Note: the PDK is modified. The flow below ran on IHP SG13G2 with a modified .lib file, in which the cells' delays, pin capacitances and power were randomly rescaled. The results are therefore not those of the original IHP SG13G2. The other PDK files (.lef, .gds, wire RC) are unchanged.

## src/rtl/byte_packer_pkg.sv

```systemverilog
// Shared constants and helpers for the byte-to-word packer.
package byte_packer_pkg;

   localparam int BYTE_W    = 8;
   localparam int LANES_DEF = 4;

   // Mask with bits [c:0] set; wide enough for the largest legal word (8 lanes).
   function automatic logic [7:0] keep_mask(input int c);
      logic [7:0] m;
      m = '0;
      for (int k = 0; k < 8; k++) begin
         m[k] = (k <= c);
      end
      return m;
   endfunction

endpackage

```

## src/rtl/byte_packer_if.sv

```systemverilog
// Byte-in / word-out stream bundle for byte_packer.
interface byte_packer_if
   import byte_packer_pkg::*;
#(
   parameter int LANES = LANES_DEF
);
   logic                      i_valid_i;
   logic [BYTE_W-1:0]         i_data_i;
   logic                      i_last_i;
   logic                      i_ready_o;
   logic                      e_valid_o;
   logic [BYTE_W*LANES-1:0]   e_data_o;
   logic [LANES-1:0]          e_keep_o;
   logic                      e_last_o;
   logic                      e_ready_i;

   modport slave (
      input  i_valid_i, i_data_i, i_last_i, e_ready_i,
      output i_ready_o, e_valid_o, e_data_o, e_keep_o, e_last_o
   );

   modport master (
      output i_valid_i, i_data_i, i_last_i, e_ready_i,
      input  i_ready_o, e_valid_o, e_data_o, e_keep_o, e_last_o
   );
endinterface

```

## src/rtl/byte_packer_out_reg.sv

```systemverilog
// Output holding register: loads a completed word and holds it until the consumer takes it.
module pack_out_reg
   import byte_packer_pkg::*;
#(
   parameter int LANES = LANES_DEF
) (
   input  logic                    clk,
   input  logic                    reset,
   input  logic                    load,
   input  logic [BYTE_W*LANES-1:0] load_data,
   input  logic [LANES-1:0]        load_keep,
   input  logic                    load_last,
   input  logic                    out_ready,
   output logic                    out_valid,
   output logic [BYTE_W*LANES-1:0] out_data,
   output logic [LANES-1:0]        out_keep,
   output logic                    out_last
);

   // A load in the same cycle as a transfer replaces the old word with no bubble.
   always_ff @(posedge clk or posedge reset) begin
      if (reset) begin
         out_valid <= 1'b0;
         out_data  <= '0;
         out_keep  <= '0;
         out_last  <= 1'b0;
      end else if (load) begin
         out_valid <= 1'b1;
         out_data  <= load_data;
         out_keep  <= load_keep;
         out_last  <= load_last;
      end else if (out_valid && out_ready) begin
         out_valid <= 1'b0;
      end
   end

endmodule

```

## src/rtl/byte_packer.sv

```systemverilog
// Packs an 8-bit valid/ready byte stream little-endian into LANES-byte words with keep/last.
module byte_packer
   import byte_packer_pkg::*;
#(
   parameter int LANES = LANES_DEF
) (
   input  logic          clk,
   input  logic          reset,
   byte_packer_if.slave  bus
);

   localparam int CNT_W = (LANES > 2) ? $clog2(LANES) : 1;
   localparam int WORD_W = BYTE_W * LANES;

   logic [CNT_W-1:0]  cnt;
   logic [WORD_W-1:0] acc;
   logic [WORD_W-1:0] merged;
   logic [LANES-1:0]  load_keep;
   logic              accept;
   logic              complete;

   logic              out_valid;
   logic [WORD_W-1:0] out_data;
   logic [LANES-1:0]  out_keep;
   logic              out_last;

   assign bus.i_ready_o = !reset && (!out_valid || bus.e_ready_i);
   assign accept        = bus.i_valid_i && bus.i_ready_o;
   assign complete      = accept && ((cnt == CNT_W'(LANES - 1)) || bus.i_last_i);
   assign load_keep     = LANES'(keep_mask(int'(cnt)));

   // Lanes above cnt are always zero in acc, so an early word is zero-padded for free.
   always_comb begin
      merged = acc;
      merged[BYTE_W*int'(cnt) +: BYTE_W] = bus.i_data_i;
   end

   always_ff @(posedge clk or posedge reset) begin
      if (reset) begin
         cnt <= '0;
         acc <= '0;
      end else if (complete) begin
         cnt <= '0;
         acc <= '0;
      end else if (accept) begin
         cnt <= cnt + CNT_W'(1);
         acc <= merged;
      end
   end

   pack_out_reg #(.LANES(LANES)) u_out_reg (
      .clk       (clk),
      .reset     (reset),
      .load      (complete),
      .load_data (merged),
      .load_keep (load_keep),
      .load_last (bus.i_last_i),
      .out_ready (bus.e_ready_i),
      .out_valid (out_valid),
      .out_data  (out_data),
      .out_keep  (out_keep),
      .out_last  (out_last)
   );

   assign bus.e_valid_o = out_valid;
   assign bus.e_data_o  = out_data;
   assign bus.e_keep_o  = out_keep;
   assign bus.e_last_o  = out_last;

endmodule

```

## src/flat_wrapper.sv

```systemverilog
// flat-port wrapper written by rule: the top's interface ports become plain ports
module byte_packer_flat import byte_packer_pkg::*;
#(
   parameter int LANES = LANES_DEF
)
  (clk, reset, bus_i_valid_i, bus_i_data_i, bus_i_last_i, bus_e_ready_i, bus_i_ready_o, bus_e_valid_o, bus_e_data_o, bus_e_keep_o, bus_e_last_o);
  byte_packer_if #(.LANES(LANES)) bus_i ();
  input  logic clk;
  input  logic reset;
  input wire logic [$bits(bus_i.i_valid_i)-1:0] bus_i_valid_i;
  input wire logic [$bits(bus_i.i_data_i)-1:0] bus_i_data_i;
  input wire logic [$bits(bus_i.i_last_i)-1:0] bus_i_last_i;
  input wire logic [$bits(bus_i.e_ready_i)-1:0] bus_e_ready_i;
  output wire logic [$bits(bus_i.i_ready_o)-1:0] bus_i_ready_o;
  output wire logic [$bits(bus_i.e_valid_o)-1:0] bus_e_valid_o;
  output wire logic [$bits(bus_i.e_data_o)-1:0] bus_e_data_o;
  output wire logic [$bits(bus_i.e_keep_o)-1:0] bus_e_keep_o;
  output wire logic [$bits(bus_i.e_last_o)-1:0] bus_e_last_o;
  assign bus_i.i_valid_i = bus_i_valid_i;
  assign bus_i.i_data_i = bus_i_data_i;
  assign bus_i.i_last_i = bus_i_last_i;
  assign bus_i.e_ready_i = bus_e_ready_i;
  assign bus_i_ready_o = bus_i.i_ready_o;
  assign bus_e_valid_o = bus_i.e_valid_o;
  assign bus_e_data_o = bus_i.e_data_o;
  assign bus_e_keep_o = bus_i.e_keep_o;
  assign bus_e_last_o = bus_i.e_last_o;
  byte_packer #(.LANES(LANES)) u_core (.clk(clk), .reset(reset), .bus(bus_i));
endmodule
```

## config.mk

```make
export PLATFORM = ihp-sg13g2
export DESIGN_NAME = byte_packer_flat
export DESIGN_NICKNAME = d
export VERILOG_FILES = /design/src/rtl/byte_packer_pkg.sv /design/src/rtl/byte_packer_if.sv /design/src/rtl/byte_packer_out_reg.sv /design/src/rtl/byte_packer.sv /design/src/flat_wrapper.sv
export SDC_FILE = /design/constraint.sdc
export NUM_CORES = 1
export LEC_CHECK = 0
export ABC_CLOCK_PERIOD_IN_PS = 3700
export BUFFER_PORTS_ARGS = -buffer_cell sg13g2_buf_1
export CAP_MARGIN = 40
export CELL_PAD_IN_SITES_DETAIL_PLACEMENT = 1
export CELL_PAD_IN_SITES_GLOBAL_PLACEMENT = 1
export CORE_ASPECT_RATIO = 0.7
export CORE_UTILIZATION = 41
export CTS_CLUSTER_SIZE = 6
export DETAILED_ROUTE_END_ITERATION = 8
export LIB_FILES = /design/modified/sg13g2_stdcell_typ_1p20V_25C.lib
export PLACE_DENSITY = 0.87
export SLEW_MARGIN = 25
export SYNTH_ARGS = -nofsm -noshare
export SYNTH_HDL_FRONTEND = slang
export SYNTH_SLANG_ARGS = --single-unit
export TNS_END_PERCENT = 5
```

## constraint.sdc

```tcl
create_clock -name clk -period 3.7 [get_ports clk]
set_input_delay 0.185 -clock clk [delete_from_list [all_inputs] [get_ports clk]]
set_output_delay 0.185 -clock clk [all_outputs]
set_load 0.1 [all_outputs]
```

## ihp-sg13g2_excerpts/config.mk

```make
# Some lines of ihp-sg13g2/config.mk
# The design's config.mk overrides what is set with ?=.
export DONT_USE_CELLS += \
sg13g2_lgcp_1 \
sg13g2_sighold \
sg13g2_slgcp_1 \
sg13g2_dfrbp_2
export IO_PLACER_V ?= Metal2
export IO_PLACER_H ?= Metal3
export MIN_ROUTING_LAYER    ?= Metal2
export MAX_ROUTING_LAYER    ?= Metal5
```

## ihp-sg13g2_excerpts/tech.lef

```lef
# Some lines of ihp-sg13g2/lef/sg13g2_tech.lef
LAYER Metal2
  TYPE ROUTING ;
  DIRECTION VERTICAL ;
  PITCH 0.48 ;
  WIDTH 0.20 ;
END Metal2
LAYER Metal3
  TYPE ROUTING ;
  DIRECTION HORIZONTAL ;
  PITCH 0.42 ;
  WIDTH 0.20 ;
END Metal3
LAYER Metal4
  TYPE ROUTING ;
  DIRECTION VERTICAL ;
  PITCH 0.48 ;
  WIDTH 0.20 ;
END Metal4
LAYER Metal5
  TYPE ROUTING ;
  DIRECTION HORIZONTAL ;
  PITCH 0.42 ;
  WIDTH 0.20 ;
END Metal5
# Some lines of ihp-sg13g2/lef/sg13g2_stdcell.lef
SITE CoreSite
  CLASS CORE ;
  SIZE 0.48 BY 3.78 ;
END CoreSite
```

## ihp-sg13g2_excerpts/setRC.tcl

```tcl
# Some lines of ihp-sg13g2/setRC.tcl
# kohm/um and pF/um, for estimates until the routed wires are extracted.
set_layer_rc -layer Metal2 -resistance 2.53519E-03 -capacitance 1.69121E-04
set_layer_rc -layer Metal3 -resistance 1.54329E-03 -capacitance 1.82832E-04
set_layer_rc -layer Metal4 -resistance 6.31424E-04 -capacitance 1.66454E-04
set_layer_rc -layer Metal5 -resistance 6.84051E-04 -capacitance 8.57431E-05
set_wire_rc -signal -resistance 2.07259E-03 -capacitance 1.73072E-04
set_wire_rc -clock -resistance 2.48603E-03 -capacitance 1.44812E-04
```

## ihp-sg13g2_excerpts/modified/cells.lib

```liberty
/* Modified .lib (not the original IHP SG13G2 values) */
/* An excerpt, not the whole library; the values are the modified ones that the flow read. It holds,
   for a selection of cell families, the type with the most instances after synthesis of the first
   run. It also covers part of the worst setup path after layout of the first run. Delay tables are
   given for some arcs of that path, cut to the rows and columns near its slews and loads. Where
   several tables fit an arc's edges, the slowest sets its delay; tables that set no delay on this
   path are left out. The other tables are samples, cut to their first index points. Everything else
   is left out. */
/* /design/modified/sg13g2_stdcell_typ_1p20V_25C.lib (modified) */
library (sg13g2_stdcell_typ_1p20V_25C) {
  delay_model : table_lookup;
  capacitive_load_unit (1,pf);
  leakage_power_unit : "1pW";
  time_unit : "1ns";
  voltage_unit : "1V";
  input_threshold_pct_fall : 50;
  input_threshold_pct_rise : 50;
  nom_voltage : 1.2;
  output_threshold_pct_fall : 50;
  output_threshold_pct_rise : 50;
  slew_lower_threshold_pct_fall : 20;
  slew_lower_threshold_pct_rise : 20;
  slew_upper_threshold_pct_fall : 80;
  slew_upper_threshold_pct_rise : 80;
  power_lut_template (POWER_7x7ds1) {
    variable_1 : input_transition_time;
    variable_2 : total_output_net_capacitance;
  }
  lu_table_template (TIMING_DELAY_7x7ds1) {
    variable_1 : input_net_transition;
    variable_2 : total_output_net_capacitance;
  }
  power_lut_template (passive_POWER_7x1ds1) {
    variable_1 : input_transition_time;
  }
  cell (sg13g2_a21oi_1) {
    area : 9.072;
    cell_leakage_power : 129.359;
    pin (Y) {
      direction : "output";
      function : "!((A1*A2)+B1)";
      timing () {
        related_pin : "B1";
        timing_sense : negative_unate;
        timing_type : combinational;
        when : "(A1 * !A2)";
        cell_rise (TIMING_DELAY_7x7ds1) {
          index_1 ("0.0186, 0.0966, 0.174");
          index_2 ("0.001, 0.0234");
          values ( \
            "0.0561998, 0.22591", \
            "0.0907722, 0.270661", \
            "0.11184, 0.313338" \
          );
        }
      }
      internal_power () {
        related_pin : "B1";
        rise_power (POWER_7x7ds1) {
          index_1 ("0.0186, 0.0966");
          index_2 ("0.001, 0.0234, 0.039");
          values ( \
            "0.0015213, 0.00182483, 0.00179683", \
            "0.00148097, 0.00165601, 0.00168859" \
          );
        }
      }
    }
    pin (A1) {
      direction : "input";
      capacitance : 0.0037674;
    }
    pin (A2) {
      direction : "input";
      capacitance : 0.00381186;
    }
    pin (B1) {
      direction : "input";
      capacitance : 0.00359786;
    }
  }
  cell (sg13g2_and2_1) {
    area : 9.072;
    cell_leakage_power : 100.455;
    pin (X) {
      direction : "output";
      function : "(A*B)";
      timing () {
        related_pin : "A";
        timing_sense : positive_unate;
        timing_type : combinational;
        cell_rise (TIMING_DELAY_7x7ds1) {
          index_1 ("0.0186, 0.0966, 0.174");
          index_2 ("0.001, 0.0234, 0.039");
          values ( \
            "0.123976, 0.252603, 0.334328", \
            "0.184171, 0.314618, 0.396201", \
            "0.223673, 0.355665, 0.43767" \
          );
        }
      }
    }
    pin (A) {
      direction : "input";
      capacitance : 0.00315277;
    }
    pin (B) {
      direction : "input";
      capacitance : 0.00314479;
    }
  }
  cell (sg13g2_buf_1) {
    area : 7.2576;
    cell_leakage_power : 99.2853;
    pin (X) {
      direction : "output";
      function : "A";
      timing () {
        related_pin : "A";
        timing_sense : positive_unate;
        timing_type : combinational;
        cell_rise (TIMING_DELAY_7x7ds1) {
          index_1 ("0.174, 0.3294, 0.6408");
          index_2 ("0.0234, 0.039, 0.0648, 0.108");
          values ( \
            "0.22372, 0.280789, 0.375025, 0.532452", \
            "0.265542, 0.322504, 0.416314, 0.573556", \
            "0.3262, 0.382673, 0.476364, 0.633022" \
          );
        }
      }
    }
    pin (A) {
      direction : "input";
      capacitance : 0.00301031;
    }
  }
  cell (sg13g2_dfrbpq_1) {
    area : 48.9888;
    cell_leakage_power : 694.302;
    pin (Q) {
      direction : "output";
      function : "IQ";
      timing () {
        related_pin : "CLK";
        timing_sense : non_unate;
        timing_type : rising_edge;
        cell_fall (TIMING_DELAY_7x7ds1) {
          index_1 ("0.0186, 0.0966, 0.174");
          index_2 ("0.001, 0.0234");
          values ( \
            "0.296227, 0.401507", \
            "0.368436, 0.473958", \
            "0.41698, 0.522445" \
          );
        }
      }
    }
    pin (CLK) {
      direction : "input";
      capacitance : 0.00351749;
      internal_power () {
        rise_power (passive_POWER_7x1ds1) {
          index_1 ("0.0186, 0.0966, 0.174");
          values ( \
            "0.0101631, 0.00980766, 0.00983195" \
          );
        }
      }
    }
    pin (D) {
      direction : "input";
      capacitance : 0.00180292;
    }
    pin (RESET_B) {
      direction : "input";
      capacitance : 0.00646006;
    }
    ff (IQ,IQN) {
      clear : "RESET_B'";
      clocked_on : "CLK";
      next_state : "D";
    }
  }
  cell (sg13g2_inv_1) {
    area : 5.4432;
    cell_leakage_power : 62.3732;
    pin (Y) {
      direction : "output";
      function : "!(A)";
      timing () {
        related_pin : "A";
        timing_sense : negative_unate;
        timing_type : combinational;
        cell_rise (TIMING_DELAY_7x7ds1) {
          index_1 ("0.0186, 0.0966, 0.174");
          index_2 ("0.001, 0.0234");
          values ( \
            "0.0345487, 0.142627", \
            "0.0669201, 0.213997", \
            "0.0830916, 0.27053" \
          );
        }
      }
    }
    pin (A) {
      direction : "input";
      capacitance : 0.00349829;
    }
  }
  cell (sg13g2_mux2_1) {
    area : 18.144;
    cell_leakage_power : 204.461;
    pin (X) {
      direction : "output";
      function : "(!S*A0)+(S*A1)";
      timing () {
        related_pin : "A0";
        timing_sense : positive_unate;
        timing_type : combinational;
        cell_rise (TIMING_DELAY_7x7ds1) {
          index_1 ("0.0186, 0.0966, 0.174");
          index_2 ("0.001, 0.0234, 0.039");
          values ( \
            "0.087094, 0.164946, 0.213881", \
            "0.126244, 0.204463, 0.253504", \
            "0.152886, 0.232089, 0.281288" \
          );
        }
      }
      internal_power () {
        related_pin : "S";
        rise_power (POWER_7x7ds1) {
          index_1 ("0.0186, 0.0966, 0.174");
          index_2 ("0.001, 0.0234");
          values ( \
            "0.00553683, 0.005769", \
            "0.00548111, 0.00570151", \
            "0.00546208, 0.00563929" \
          );
        }
      }
    }
    pin (A0) {
      direction : "input";
      capacitance : 0.00378155;
    }
    pin (A1) {
      direction : "input";
      capacitance : 0.00392307;
    }
    pin (S) {
      direction : "input";
      capacitance : 0.00686842;
    }
  }
  cell (sg13g2_nand2_1) {
    area : 7.2576;
    cell_leakage_power : 73.121;
    pin (Y) {
      direction : "output";
      function : "!(A*B)";
      timing () {
        related_pin : "A";
        timing_sense : negative_unate;
        timing_type : combinational;
        cell_rise (TIMING_DELAY_7x7ds1) {
          index_1 ("0.0186, 0.0966");
          index_2 ("0.001, 0.0234");
          values ( \
            "0.0329411, 0.125947", \
            "0.0633731, 0.187794" \
          );
        }
      }
    }
    pin (A) {
      direction : "input";
      capacitance : 0.00406916;
    }
    pin (B) {
      direction : "input";
      capacitance : 0.00419915;
    }
  }
  cell (sg13g2_nor2_1) {
    area : 7.2576;
    cell_leakage_power : 60.5342;
    pin (Y) {
      direction : "output";
      function : "!(A+B)";
    }
    pin (A) {
      direction : "input";
      capacitance : 0.00413532;
    }
    pin (B) {
      direction : "input";
      capacitance : 0.00396992;
    }
  }
  cell (sg13g2_nor2b_1) {
    area : 9.072;
    pin (Y) {
      direction : "output";
      function : "!(A+!B_N)";
      timing () {
        related_pin : "B_N";
        timing_sense : positive_unate;
        timing_type : combinational;
        cell_fall (TIMING_DELAY_7x7ds1) {
          index_1 ("0.0186, 0.0966");
          index_2 ("0.001, 0.0234");
          values ( \
            "0.0883931, 0.169379", \
            "0.138486, 0.221242" \
          );
        }
      }
    }
    pin (A) {
      direction : "input";
      capacitance : 0.00397593;
    }
    pin (B_N) {
      direction : "input";
      capacitance : 0.00308166;
    }
  }
  cell (sg13g2_o21ai_1) {
    area : 9.072;
    cell_leakage_power : 144.37;
    pin (Y) {
      direction : "output";
      function : "!((A1+A2)*B1)";
      timing () {
        related_pin : "A1";
        timing_sense : negative_unate;
        timing_type : combinational;
        cell_rise (TIMING_DELAY_7x7ds1) {
          index_1 ("0.0186, 0.0966");
          index_2 ("0.001, 0.0234");
          values ( \
            "0.0848887, 0.284006", \
            "0.121092, 0.325161" \
          );
        }
      }
    }
    pin (A1) {
      direction : "input";
      capacitance : 0.00458531;
    }
    pin (A2) {
      direction : "input";
      capacitance : 0.00454322;
    }
    pin (B1) {
      direction : "input";
      capacitance : 0.0043651;
    }
  }
  cell (sg13g2_or2_1) {
    area : 9.072;
    cell_leakage_power : 98.8097;
    pin (X) {
      direction : "output";
      function : "(A+B)";
      timing () {
        related_pin : "A";
        timing_sense : positive_unate;
        timing_type : combinational;
        cell_rise (TIMING_DELAY_7x7ds1) {
          index_1 ("0.0186, 0.0966");
          index_2 ("0.001, 0.0234, 0.039");
          values ( \
            "0.082859, 0.179841, 0.243688", \
            "0.13749, 0.235241, 0.299166" \
          );
        }
      }
    }
    pin (A) {
      direction : "input";
      capacitance : 0.00301187;
    }
    pin (B) {
      direction : "input";
      capacitance : 0.00280249;
    }
  }
}
```

Results with the modified .lib:
-- Cells and area after synthesis of the first run, for the excerpt's cell types
- instances and area (library cell ; number ; total area (sq um)):
    dfrbpq_1 ; 72 ; 3527.2
    a21oi_1 ; 55 ; 499.0
    nor2_1 ; 27 ; 196.0
    o21ai_1 ; 22 ; 199.6
    nand2_1 ; 19 ; 137.9
    mux2_1 ; 18 ; 326.6
    nor2b_1 ; 18 ; 163.3
    inv_1 ; 18 ; 98.0
    and2_1 ; 9 ; 81.6
    buf_1 ; 9 ; 65.3
    or2_1 ; 4 ; 36.3
    types not in the excerpt (13) ; 61 ; 725.5
    all cells ; 332 ; 6056.2

-- Worst setup path after layout of the first run, arc by arc
Loads are pin plus wire capacitance. Wire resistance can move a delay away from a plain table lookup.
- path type: reg2reg
- clock arrival at the launching flip-flop: 0.4651 ns
- arc by arc (library cell ; pins ; transitions ; wire delay to the input (ns) ; slew at the input (ns) ; fanout ; load (pF) ; cell delay (ns)):
    dfrbpq_1 ; CLK->Q ; rise->fall ; 0.0000 ; 0.0438 ; 2 ; 0.0068 ; 0.3468
    nor2b_1 ; B_N->Y ; fall->fall ; 0.0000 ; 0.0576 ; 3 ; 0.0169 ; 0.1716
    buf_1 ; A->X ; fall->fall ; 0.0002 ; 0.0962 ; 7 ; 0.0522 ; 0.2701
    nor3_2 ; A->Y ; fall->rise ; 0.0002 ; 0.2172 ; 7 ; 0.0365 ; 0.4273
    buf_1 ; A->X ; rise->rise ; 0.0005 ; 0.4508 ; 6 ; 0.0403 ; 0.3502
    buf_1 ; A->X ; rise->rise ; 0.0010 ; 0.2240 ; 8 ; 0.0493 ; 0.3313
    nor2_1 ; B->Y ; rise->fall ; 0.0007 ; 0.2694 ; 1 ; 0.0045 ; 0.1239
    a21oi_1 ; B1->Y ; fall->rise ; 0.0000 ; 0.0917 ; 1 ; 0.0042 ; 0.1142
- arrival time: 2.6033 ns
- data required time: 3.9065 ns
- slack: 1.3032 ns

Results with the modified .lib:
==> reports/results.ini, run 1 <==
[status]
status = finished with violations
failed_checks = fanout limit

[drt]
via_per_inst = 6.34
first_pass_iters = 4
drt_first_iter_violations = 160
drc = 0
ant_nets = 0
wire_per_inst_um = 30.9
route.vias.total = 2681
routed_wl_um = 13100

[clock_tree]
cts_root_buf = buf_8
clk_latency_ns = 0.47
cts_setup_buffers = 0
numCtsBuffers = 17
numClockSinks = 72
htreeDepth = 4
cts_tree = done
cts_resized = 0
path_clk_slew_ns = 0.04
holdBufCountCts = 0
clockBufferDepth = 2

[yosys]
ys_dominant_reg_cell = dfrbpq_1
syn_avg_cell_area_um2 = 18.2
ys_seq_area_share_pct = 58.2
ys_types = 24
yosys.area.top_type_share_pct = 58.2
yosysWarnings = 1
post-synth-top-count-cell = dfrbpq_1
synth_common_cells = 72 x dfrbpq_1, 55 x a21oi_1, 27 x nor2_1, 22 x o21ai_1, 19 x nand2_1
synth_top_area_cell = dfrbpq_1
synth_area_leaders = dfrbpq_1 58%, a21oi_1 8.2%, mux2_1 5.4%
syn-cell-area_um2 = 6060
ys_ff_latch = 72
syn_nets = 345
synthesis.instances = 332

[setup_path]
crit_cells = 7
crit_path_frequent_cell = buf_1
r2r-start = u_core.u_out_reg.out_valid
crit_path_end_kind = register
cp_cell_sequence = nor2b_1, buf_1, nor3_2, buf_1, buf_1, nor2_1, a21oi_1
reg2reg_slack_ns = 1.30
worstSetupPathType = reg2reg
cp_num_buf_inv = 3
crit_required_ns = 3.91
r2r-end = u_core.u_out_reg.out_data[7]
critical-path-top-delay-family = buffers and inverters
crit_fanout = 8
cpPeakStageDelay_ns = 0.43
start_kind = register
critPathArrivalTime_ns = 2.60
crit_slowest_cell = nor3_2
reg2regPathDepth = 7

[power]
p_leak_nw = 566
vdd_drop_max_mv = 2.23
powerDensity_nw_per_um2 = 372
power_mw = 2.70

[cells_and_area]
fin_area_um2 = 7250
fin_nets = 430
area_growth_pct = 19.7
final_core_util_pct = 50.9
diodes = 0
drive_above_1_share_pct = 6.15

[sta]
timing.slew.headroom_pct = 69.7
hold_viol = 0
tightest_slew_ns = 0.760
finalSetupTns_ns = 0
finalWorstSetupSlack_ns = 1.30
max_freq_mhz = 417
report.final.slew_viol_count = 0
fin_crit_ns = 2.40
fin_skew_ns = 0.0104
drv_fanout = 1
setup_viol = 0
rsz0062_at_grt = false
fin_crit_sh_pct = 64.8

[die]
die_height_um = 137
row_count = 26
coreArea_um2 = 14200
ios = 52
taps = 0
die_x_um = 180
start_util_pct = 42.5
dieArea_um2 = 24600

[placed_design]
place_ws_ns = 1.24
port_buffers = 51
hpwl_um = 9630
dpl_cell_area_um2 = 6460
place.gp.congestion = 0.487

[flow_run]
drv_cap = 0

[hold_path]
holdPathStages = 3
hp-class = in2reg
hold_end = u_core.u_out_reg.out_valid
hp-start = bus_e_ready_i

[global_route]
top_usage_layer = Metal2
grt_max_degree = 17
grt_pass1_vias = 2834
antenna_found_initial = 0
grt.metal3_usage_pct = 11.6
gr-usage-metal2_pct = 19.7
grt_pass1_wl_um = 20500
gr-usage-all-layers_pct = 7.52
grt_use_metal4_pct = 0
overflow = 0

routing by layer:
layer | wire, um | part of all wire (%)
Metal2 | 7050 | 54
Metal3 | 5770 | 44
Metal4 | 215 | 1.6
Metal5 | 20 | 0.15
layout by cell type, fill, tap and decap left out, types with 2 or more instances in the layout:
cell / instances
a21oi_1: 55
a22oi_1: 8
and2_1: 9
buf_1: 87
buf_16: 16
buf_2: 3
dfrbpq_1: 72
inv_1: 26
mux2_1: 18
nand2_1: 19
nand2b_1: 13
nand3b_1: 9
nand4_1: 7
nor2_1: 27
nor2_2: 2
nor2b_1: 18
nor3_2: 2
nor4_2: 2
o21ai_1: 22
or2_1: 4
cells by family after synthesis:
family                 Yosys count  share of synthesized area, %
AO/OA/AOI/OAI                   87                          13.4
buffers and inverters           42                          5.87
flip-flops                      72                          58.2
multiplexers                    18                          5.39
AND/OR/NAND/NOR                113                          17.1
cell type report:
cell class | count | area (um^2)
clock inverter | 8 | 43.5
multi-input combinational | 218 | 2170
timing repair buffer | 90 | 659
fill | 935 | 7000
inverter | 18 | 98.0
clock buffer | 17 | 749
sequential | 72 | 3530
flip-flops by register name, indices dropped and copies added, names as in the netlist:
register                    cells
u_core.acc                     32
u_core.u_out_reg.out_last       1
u_core.cnt                      2
u_core.u_out_reg.out_keep       4
u_core.u_out_reg.out_data      32
u_core.u_out_reg.out_valid      1
metrics by stage:
stage	hold slack, ns	instances
global placement	0.516	398
floorplan	0.356	332
global route	0.148	423
detailed placement	0.521	398
finish	0.160	423
CTS	0.148	423
how the worst max path moves through the flow:
stage	slack, ns	endpoint	from
6_report	1.30	u_core.u_out_reg.out_data[7]	u_core.u_out_reg.out_valid
5_1_grt	1.09	u_core.u_out_reg.out_data[28]	u_core.u_out_reg.out_valid
4_1_cts	1.26	u_core.u_out_reg.out_data[7]	u_core.u_out_reg.out_valid
3_5_place_dp	1.24	u_core.u_out_reg.out_data[1]	reset
3_3_place_gp	1.40	u_core.acc[2]	reset
2_1_floorplan	0.08	u_core.acc[0]	reset
worst min-delay path, delay by kind of cell:
kind,cells,cell delay (ns)
buffers and inverters,1,0.07
and+or+nand+nor,2,0.30
power by group:
group          switching, mW  internal, mW  total (mW)
combinational          0.577         0.115       0.692
sequential            0.0731          1.17        1.24
clock                  0.333         0.430       0.763
No activity file was read; power rests on OpenSTA's default activity.
==> run 2: changes to the inputs <==
--- a/config.mk
+++ b/config.mk
@@ -5,7 +5,7 @@
 export SDC_FILE = /design/constraint.sdc
 export NUM_CORES = 1
 export LEC_CHECK = 0
-export ABC_CLOCK_PERIOD_IN_PS = 3700
+export ABC_CLOCK_PERIOD_IN_PS = 2100
 export BUFFER_PORTS_ARGS = -buffer_cell sg13g2_buf_1
 export CAP_MARGIN = 40
 export CELL_PAD_IN_SITES_DETAIL_PLACEMENT = 1
==> constraint.sdc (replaced) <==
create_clock -name clk -period 2.1 [get_ports clk]
set_input_delay 0.105 -clock clk [delete_from_list [all_inputs] [get_ports clk]]
set_output_delay 0.105 -clock clk [all_outputs]
set_load 0.1 [all_outputs]
Results with the modified .lib:
==> run 2 against run 1 <==
The run still ends with fanout limit unresolved; setup slack got worse by 1.1 ns; hold slack lost 0.040 ns; via count shrank 0.26%; critical endpoint is now u_core.acc[18]; fmax grew 25%; critical path depth unchanged; total power grew 77%; design area rose by 2.3%; sequential power rose by 77%; utilization increased by 1.2 points; first-iteration DRC count fell by 10%; combinational power grew 78%; die area did not move.
==> reports/results.ini, run 2 (same netlist as run 1, synthesis figures left out) <==
[drt]
route.vias.total = 2674  ; was 2681
route.metal3.wl_um = 5960  ; was 5770 um
drt_first_iter_violations = 144  ; was 160
metal2_length_um = 7000  ; was 7050 um
wire_per_inst_um = 29.9  ; was 30.9 um
dr_wl_metal4_um = 116  ; was 215 um
first_pass_iters = 4  ; unchanged
ant_nets = 0  ; unchanged
drc = 0  ; unchanged
routed_wl_um = 13100  ; about the same
via_per_inst = 6.11  ; was 6.34

[cells_and_area]
diodes = 0  ; unchanged
fin_nets = 445  ; was 430
reg.largest.list = u_core.acc x32, u_core.u_out_reg.out_data x32, u_core.u_out_reg.out_keep x4  ; unchanged
register_area_um2 = 3530  ; about the same
final_common_cell = buf_1  ; unchanged
multi_input_area_um2 = 2170  ; unchanged
final_cell_mix = 89 x buf_1, 70 x dfrbpq_1, 55 x a21oi_1  ; was 87 x buf_1, 72 x dfrbpq_1, 55 x a21oi_1
area_growth_pct = 22.5  ; was 19.7%
fin_area_um2 = 7420  ; was 7250 um^2
final_core_util_pct = 52.1  ; was 50.9%
fillers = 929  ; was 935
drive_above_1_share_pct = 9.59  ; was 6.15%

[die]
die_height_um = 137  ; unchanged
coreArea_um2 = 14200  ; unchanged
start_util_pct = 42.5  ; unchanged
taps = 0  ; unchanged
die_x_um = 180  ; unchanged
row_count = 26  ; unchanged
ios = 52  ; unchanged
dieArea_um2 = 24600  ; unchanged

[clock_tree]
clk_latency_ns = 0.46  ; was 0.47 ns
numCtsBuffers = 17  ; unchanged
htreeDepth = 4  ; unchanged
cts_tree = done  ; unchanged
clockBufferDepth = 2  ; unchanged
path_clk_slew_ns = 0.04  ; about the same
holdBufCountCts = 0  ; unchanged
numClockSinks = 72  ; unchanged
cts_root_buf = buf_8  ; unchanged

[hold_path]
hp-class = in2reg  ; unchanged
holdPathStages = 3  ; unchanged

[setup_path]
crit_path_end_kind = register  ; unchanged
worstSetupPathType = reg2reg  ; unchanged
crit_fanout = 8  ; unchanged
critPathArrivalTime_ns = 2.13  ; was 2.60 ns
crit_required_ns = 2.32  ; was 3.91 ns
reg2regPathDepth = 7  ; unchanged
start_kind = register  ; unchanged

[sta]
fin_skew_ns = 0.00397  ; was 0.0104 ns
report.final.slew_viol_count = 0  ; unchanged
max_freq_mhz = 523  ; was 417 MHz
setup_viol = 0  ; unchanged
fin_crit_ns = 1.91  ; was 2.40 ns
drv_fanout = 1  ; unchanged
tightest_slew_ns = 0.565  ; was 0.760 ns
hold_viol = 0  ; unchanged
timing.slew.headroom_pct = 77.5  ; was 69.7%
fin_crit_sh_pct = 91.0  ; was 64.8%
rsz0062_at_grt = false  ; unchanged

[global_route]
grt_use_metal4_pct = 0  ; unchanged
grt_pass1_vias = 2921  ; was 2834
grt.metal3_usage_pct = 11.7  ; was 11.6%
top_usage_layer = Metal2  ; unchanged
overflow = 0  ; unchanged
gr-usage-all-layers_pct = 7.53  ; was 7.52%
grt_max_degree = 17  ; unchanged
antenna_found_initial = 0  ; unchanged
grt_pass1_wl_um = 20300  ; was 20500 um
gr-usage-metal2_pct = 19.6  ; was 19.7%

[status]
status = finished with violations  ; unchanged
failed_checks = fanout limit  ; unchanged

[power]
pwr-share-seq_pct = 46.1  ; about the same
powerDensity_nw_per_um2 = 643  ; was 372 nW/um^2
power_mw = 4.77  ; was 2.70 mW
switching_share_pct = 36.4  ; about the same
internal_power_mw = 3.03  ; was 1.71 mW
clkPwrFrac_pct = 28.2  ; was 28.3%
pwr-share-comb_pct = 25.7  ; was 25.6%
p_switching_mw = 1.73  ; was 984 uW
vdd_drop_max_mv = 6.42  ; was 2.23 mV
p_leak_nw = 548  ; was 566 nW

[placed_design]
port_buffers = 51  ; unchanged
place.gp.congestion = 0.487  ; about the same
dpl_cell_area_um2 = 6620  ; was 6460 um^2
hpwl_um = 9470  ; was 9630 um

[flow_run]
drv_cap = 0  ; unchanged

run 2: stage by stage:
| step | TNS, ns | hold slack (ns) | worst slack, ns | cells |
|---|---|---|---|---|
| floorplan | -9.37 | 0.276 | -0.277 | 332 |
| global placement | 0 | 0.519 | 0.241 | 413 |
| detailed placement | 0 | 0.524 | 0.137 | 413 |
| CTS | 0 | 0.101 | 0.0350 | 438 |
| global route | 0 | 0.108 | 0.0165 | 438 |
| finish | 0 | 0.120 | 0.189 | 438 |
run 2: worst paths after layout:
| kind | start | to | slack [ns] |
|---|---|---|---|
| setup / recovery | u_core.u_out_reg.out_valid | u_core.acc[18] | 0.19 |
| min in group asynchronous | reset | u_core.acc[21] | 0.32 |
| max in group asynchronous | reset | u_core.u_out_reg.out_data[2] | 1.11 |
| hold reg to reg | u_core.acc[24] | u_core.acc[24] | 0.55 |
| hold / removal | bus_i_data_i[0] | u_core.acc[8] | 0.12 |
| setup reg to reg | u_core.u_out_reg.out_valid | u_core.acc[18] | 0.19 |
run 2: routing by layer:
metal   up-vias  part of all wire, %
Metal1     1387                    -
Metal2     1260                   54
Metal3       27                   46
Metal4        0                 0.89
Metal5        -                    0
run 2: cell type report:
| cell class | count | area share, % |
|---|---|---|
| repair buffers | 105 | 11.1 |
| multi-input cells | 218 | 29.3 |
| inverters | 18 | 1.35 |
| clock buffers | 17 | 10.1 |
| clock inverters | 8 | 0.587 |
| flip-flops and latches | 72 | 47.6 |
run 2: worst max-delay path: stages, from the launching register on:
cell      delay, ns
dfrbpq_1       0.36
nor2b_1        0.18
buf_2          0.21
buf_1          0.20
or3_1          0.26
buf_2          0.24
a22oi_1        0.13
inv_1          0.09
run 2: power groups by stage:
stage	logic, mW	clock network (mW)	registers, mW
floorplan	0.394	0	2.83
CTS	1.24	1.36	2.20
global route	1.31	1.42	2.22
global placement	1.20	0	2.21
detailed placement	1.23	0	2.22
finish	1.23	1.34	2.20
run 2: repair_timing:
item / CTS / global route
cloned: 0 / 0
gates resized for setup: 1 / 3
setup endpoints to repair: 1 / 10
pin swaps: 0 / 0
setup buffers: 0 / 0
==> run 3: changes to the inputs <==
--- a/config.mk
+++ b/config.mk
@@ -5,13 +5,14 @@
 export SDC_FILE = /design/constraint.sdc
 export NUM_CORES = 1
 export LEC_CHECK = 0
+export ABC_AREA = 1
 export ABC_CLOCK_PERIOD_IN_PS = 2100
 export BUFFER_PORTS_ARGS = -buffer_cell sg13g2_buf_1
 export CAP_MARGIN = 40
 export CELL_PAD_IN_SITES_DETAIL_PLACEMENT = 1
 export CELL_PAD_IN_SITES_GLOBAL_PLACEMENT = 1
 export CORE_ASPECT_RATIO = 0.7
-export CORE_UTILIZATION = 41
+export CORE_UTILIZATION = 40
 export CTS_CLUSTER_SIZE = 6
 export DETAILED_ROUTE_END_ITERATION = 8
 export LIB_FILES = /design/modified/sg13g2_stdcell_typ_1p20V_25C.lib
Results with the modified .lib:
==> run 3 against run 2 <==
The run still ends with fanout limit unresolved; sequential cell count unchanged; fmax fell by 0.77%; hold slack worse by 0.019 ns; clock power barely moved; setup slack got worse by 0.015 ns; via count rose by 7.2%; largest cell class unchanged; clock skew is 0.0099 ns higher; non-clock buffer count up 1; utilization decreased by 0.46 points; highest routed layer unchanged.
==> reports/results.ini, run 3 <==
[clock_tree]
cts_root_buf = buf_8  ; unchanged
path_clk_slew_ns = 0.04  ; about the same
clockBufferDepth = 2  ; unchanged
numClockSinks = 72  ; unchanged
clk_latency_ns = 0.47  ; was 0.46 ns
cts_setup_buffers = 0  ; unchanged
numCtsBuffers = 17  ; unchanged
cts_tree = done  ; unchanged
htreeDepth = 4  ; unchanged

[yosys]
syn-cell-area_um2 = 6110  ; was 6060 um^2
synth_area_leaders = dfrbpq_1 58%, nand2_1 20%, o21ai_1 8.5%  ; was dfrbpq_1 58%, a21oi_1 8.2%, mux2_1 5.4%
ys_seq_area_share_pct = 57.8  ; was 58.2%
ys_types = 16  ; was 24
synth_common_cells = 166 x nand2_1, 72 x dfrbpq_1, 57 x o21ai_1, 23 x inv_1, 19 x a21oi_1  ; was 72 x dfrbpq_1, 55 x a21oi_1, 27 x nor2_1, 22 x o21ai_1, 19 x nand2_1
post-synth-top-count-cell = nand2_1  ; was dfrbpq_1
ys_dominant_reg_cell = dfrbpq_1  ; unchanged
synthesis.instances = 396  ; was 332
syn_avg_cell_area_um2 = 15.4  ; was 18.2 um^2
yosysWarnings = 1  ; unchanged
syn_nets = 409  ; was 345
ys_ff_latch = 72  ; unchanged
synth_top_area_cell = dfrbpq_1  ; unchanged
yosys.area.top_type_share_pct = 57.8  ; was 58.2%

[drt]
first_pass_iters = 4  ; unchanged
routed_wl_um = 13300  ; was 13100 um
drt_first_iter_violations = 129  ; was 144
wire_per_inst_um = 26.4  ; was 29.9 um
via_per_inst = 5.69  ; was 6.11
drc = 0  ; unchanged
ant_nets = 0  ; unchanged
route.vias.total = 2866  ; was 2674

[die]
coreArea_um2 = 14500  ; was 14200 um^2
die_x_um = 183  ; was 180 um
row_count = 26  ; unchanged
taps = 0  ; unchanged
dieArea_um2 = 25300  ; was 24600 um^2
start_util_pct = 42.2  ; was 42.5%
die_height_um = 138  ; was 137 um
ios = 52  ; unchanged

[status]
failed_checks = fanout limit  ; unchanged
status = finished with violations  ; unchanged

[sta]
max_freq_mhz = 519  ; was 523 MHz
rsz0062_at_grt = false  ; unchanged
fin_crit_sh_pct = 91.7  ; was 91.0%
fin_skew_ns = 0.0139  ; was 0.00397 ns
tightest_slew_ns = 0.579  ; was 0.565 ns
drv_fanout = 1  ; unchanged
hold_viol = 0  ; unchanged
setup_viol = 0  ; unchanged
finalWorstSetupSlack_ns = 0.174  ; was 0.189 ns
timing.slew.headroom_pct = 76.9  ; was 77.5%
fin_crit_ns = 1.93  ; was 1.91 ns
report.final.slew_viol_count = 0  ; unchanged

[global_route]
grt_pass1_wl_um = 21200  ; was 20300 um
antenna_found_initial = 0  ; unchanged
grt_max_degree = 17  ; unchanged
gr-usage-all-layers_pct = 7.51  ; was 7.53%
grt_pass1_vias = 3150  ; was 2921
overflow = 0  ; unchanged

[setup_path]
worstSetupPathType = reg2reg  ; unchanged
crit_path_end_kind = register  ; unchanged
critical-path-top-delay-family = simple AND/OR/NAND/NOR gates  ; was buffers and inverters
crit_path_frequent_cell = nand2_1  ; was buf_2
crit_slowest_cell = dfrbpq_2  ; was dfrbpq_1
start_kind = register  ; unchanged
cpPeakStageDelay_ns = 0.41  ; was 0.36 ns
crit_required_ns = 2.32  ; about the same
crit_fanout = 8  ; unchanged
cp_cell_sequence = a21oi_2, nand2_1, nor2b_1, buf_4, buf_2, nand2_1, nand2_1  ; was nor2b_1, buf_2, buf_1, or3_1, buf_2, a22oi_1, inv_1
cp_num_buf_inv = 2  ; was 4
critPathArrivalTime_ns = 2.14  ; was 2.13 ns

[placed_design]
place.gp.congestion = 0.494  ; was 0.487
place_ws_ns = 0.0152  ; was 0.137 ns
port_buffers = 51  ; unchanged
hpwl_um = 10100  ; was 9470 um

[power]
p_leak_nw = 549  ; was 548 nW
power_mw = 4.63  ; was 4.77 mW
vdd_drop_max_mv = 13.5  ; was 6.42 mV
powerDensity_nw_per_um2 = 619  ; was 643 nW/um^2

[cells_and_area]
fillers = 993  ; was 929
reg.largest.list = u_core.acc x32, u_core.u_out_reg.out_data x32, u_core.u_out_reg.out_keep x4  ; unchanged
final_common_cell = nand2_1  ; was buf_1
fin_nets = 511  ; was 445
diodes = 0  ; unchanged
area_growth_pct = 22.4  ; was 22.5%
final_cell_mix = 166 x nand2_1, 86 x buf_1, 69 x dfrbpq_1  ; was 89 x buf_1, 70 x dfrbpq_1, 55 x a21oi_1
drive_above_1_share_pct = 8.93  ; was 9.59%

[hold_path]
hp-class = in2reg  ; unchanged

[flow_run]
drv_cap = 0  ; unchanged

run 3: cell types whose count changed after synthesis, moves of 8 or more:
cell	before	now
o21ai_1	22	57
nand2_1	19	166
a22oi_1	8	0
nand3b_1	9	0
mux2_1	18	0
and2_1	9	0
nor2_1	27	17
nor2b_1	18	10
a21oi_1	55	19
nand2b_1	13	2
run 3: per-stage QoR:
stage / cells / cell area (um^2) / utilization, % / hold slack, ns / TNS [ns]
after floorplan: 396 / 6110 / - / 0.230 / -44.51
after global placement: 477 / 6640 / 45.9 / 0.396 / 0
after detailed placement: 478 / 6650 / 45.9 / 0.406 / 0
after CTS: 504 / 7460 / 51.5 / 0.0757 / 0
after global routing: 504 / 7470 / 51.6 / 0.120 / 0
final: 504 / 7470 / 51.6 / 0.102 / 0
run 3: kinds of logic after synthesis:
family / after synthesis / share of synthesized area, %
AO/OA/AOI/OAI: 77 / 11.5
flip-flops: 72 / 57.8
AND/OR/NAND/NOR: 201 / 24.5
buffers and inverters: 46 / 6.21
run 3: power breakdown:
part / switching (mW) / internal (mW) / total (mW)
Sequential: 0.116 / 2.02 / 2.13
Clock: 0.582 / 0.757 / 1.34
Combinational: 0.993 / 0.159 / 1.15
run 3: final timing paths:
check / start / end / slack (ns) / depth (start not counted)
min: bus_i_last_i / u_core.u_out_reg.out_last / 0.10 / 3
max: u_core.u_out_reg.out_valid / u_core.u_out_reg.out_data[4] / 0.17 / 7
max in group asynchronous: reset / u_core.u_out_reg.out_data[28] / 1.06 / 4
min reg2reg: u_core.acc[29] / u_core.acc[29] / 0.56 / 1
min in group asynchronous: reset / u_core.acc[9] / 0.27 / 2
max reg2reg: u_core.u_out_reg.out_valid / u_core.u_out_reg.out_data[4] / 0.17 / 7
run 3: layout make-up:
class,count,area (um^2),area share [%]
clock buffer,17,749,10.0
multi-input combinational,278,2200,29.4
clock inverter,8,43.5,0.583
sequential,72,3530,47.3
timing repair buffer,106,818,10.9
inverter,23,129,1.72
run 3: routing by layer:
| layer | routed length [um] | GRT usage (%) |
|---|---|---|
| Metal2 | 7330 | 18.6 |
| Metal3 | 5890 | 12.1 |
| Metal4 | 89 | 0.0886 |
| Metal5 | 0 | 0 |
run 3: what timing repair did:
action | in CTS | in global routing
setup endpoints to repair | 0 | 40
endpoints found under the hold margin | 1 | 0
hold buffers | 1 | 0
gates resized for setup | 0 | 7
run 3: worst min-delay path, delay by kind of cell:
kind	cells	cell delay (ns)
and+or+nand+nor	2	0.27
buffers and inverters	1	0.11
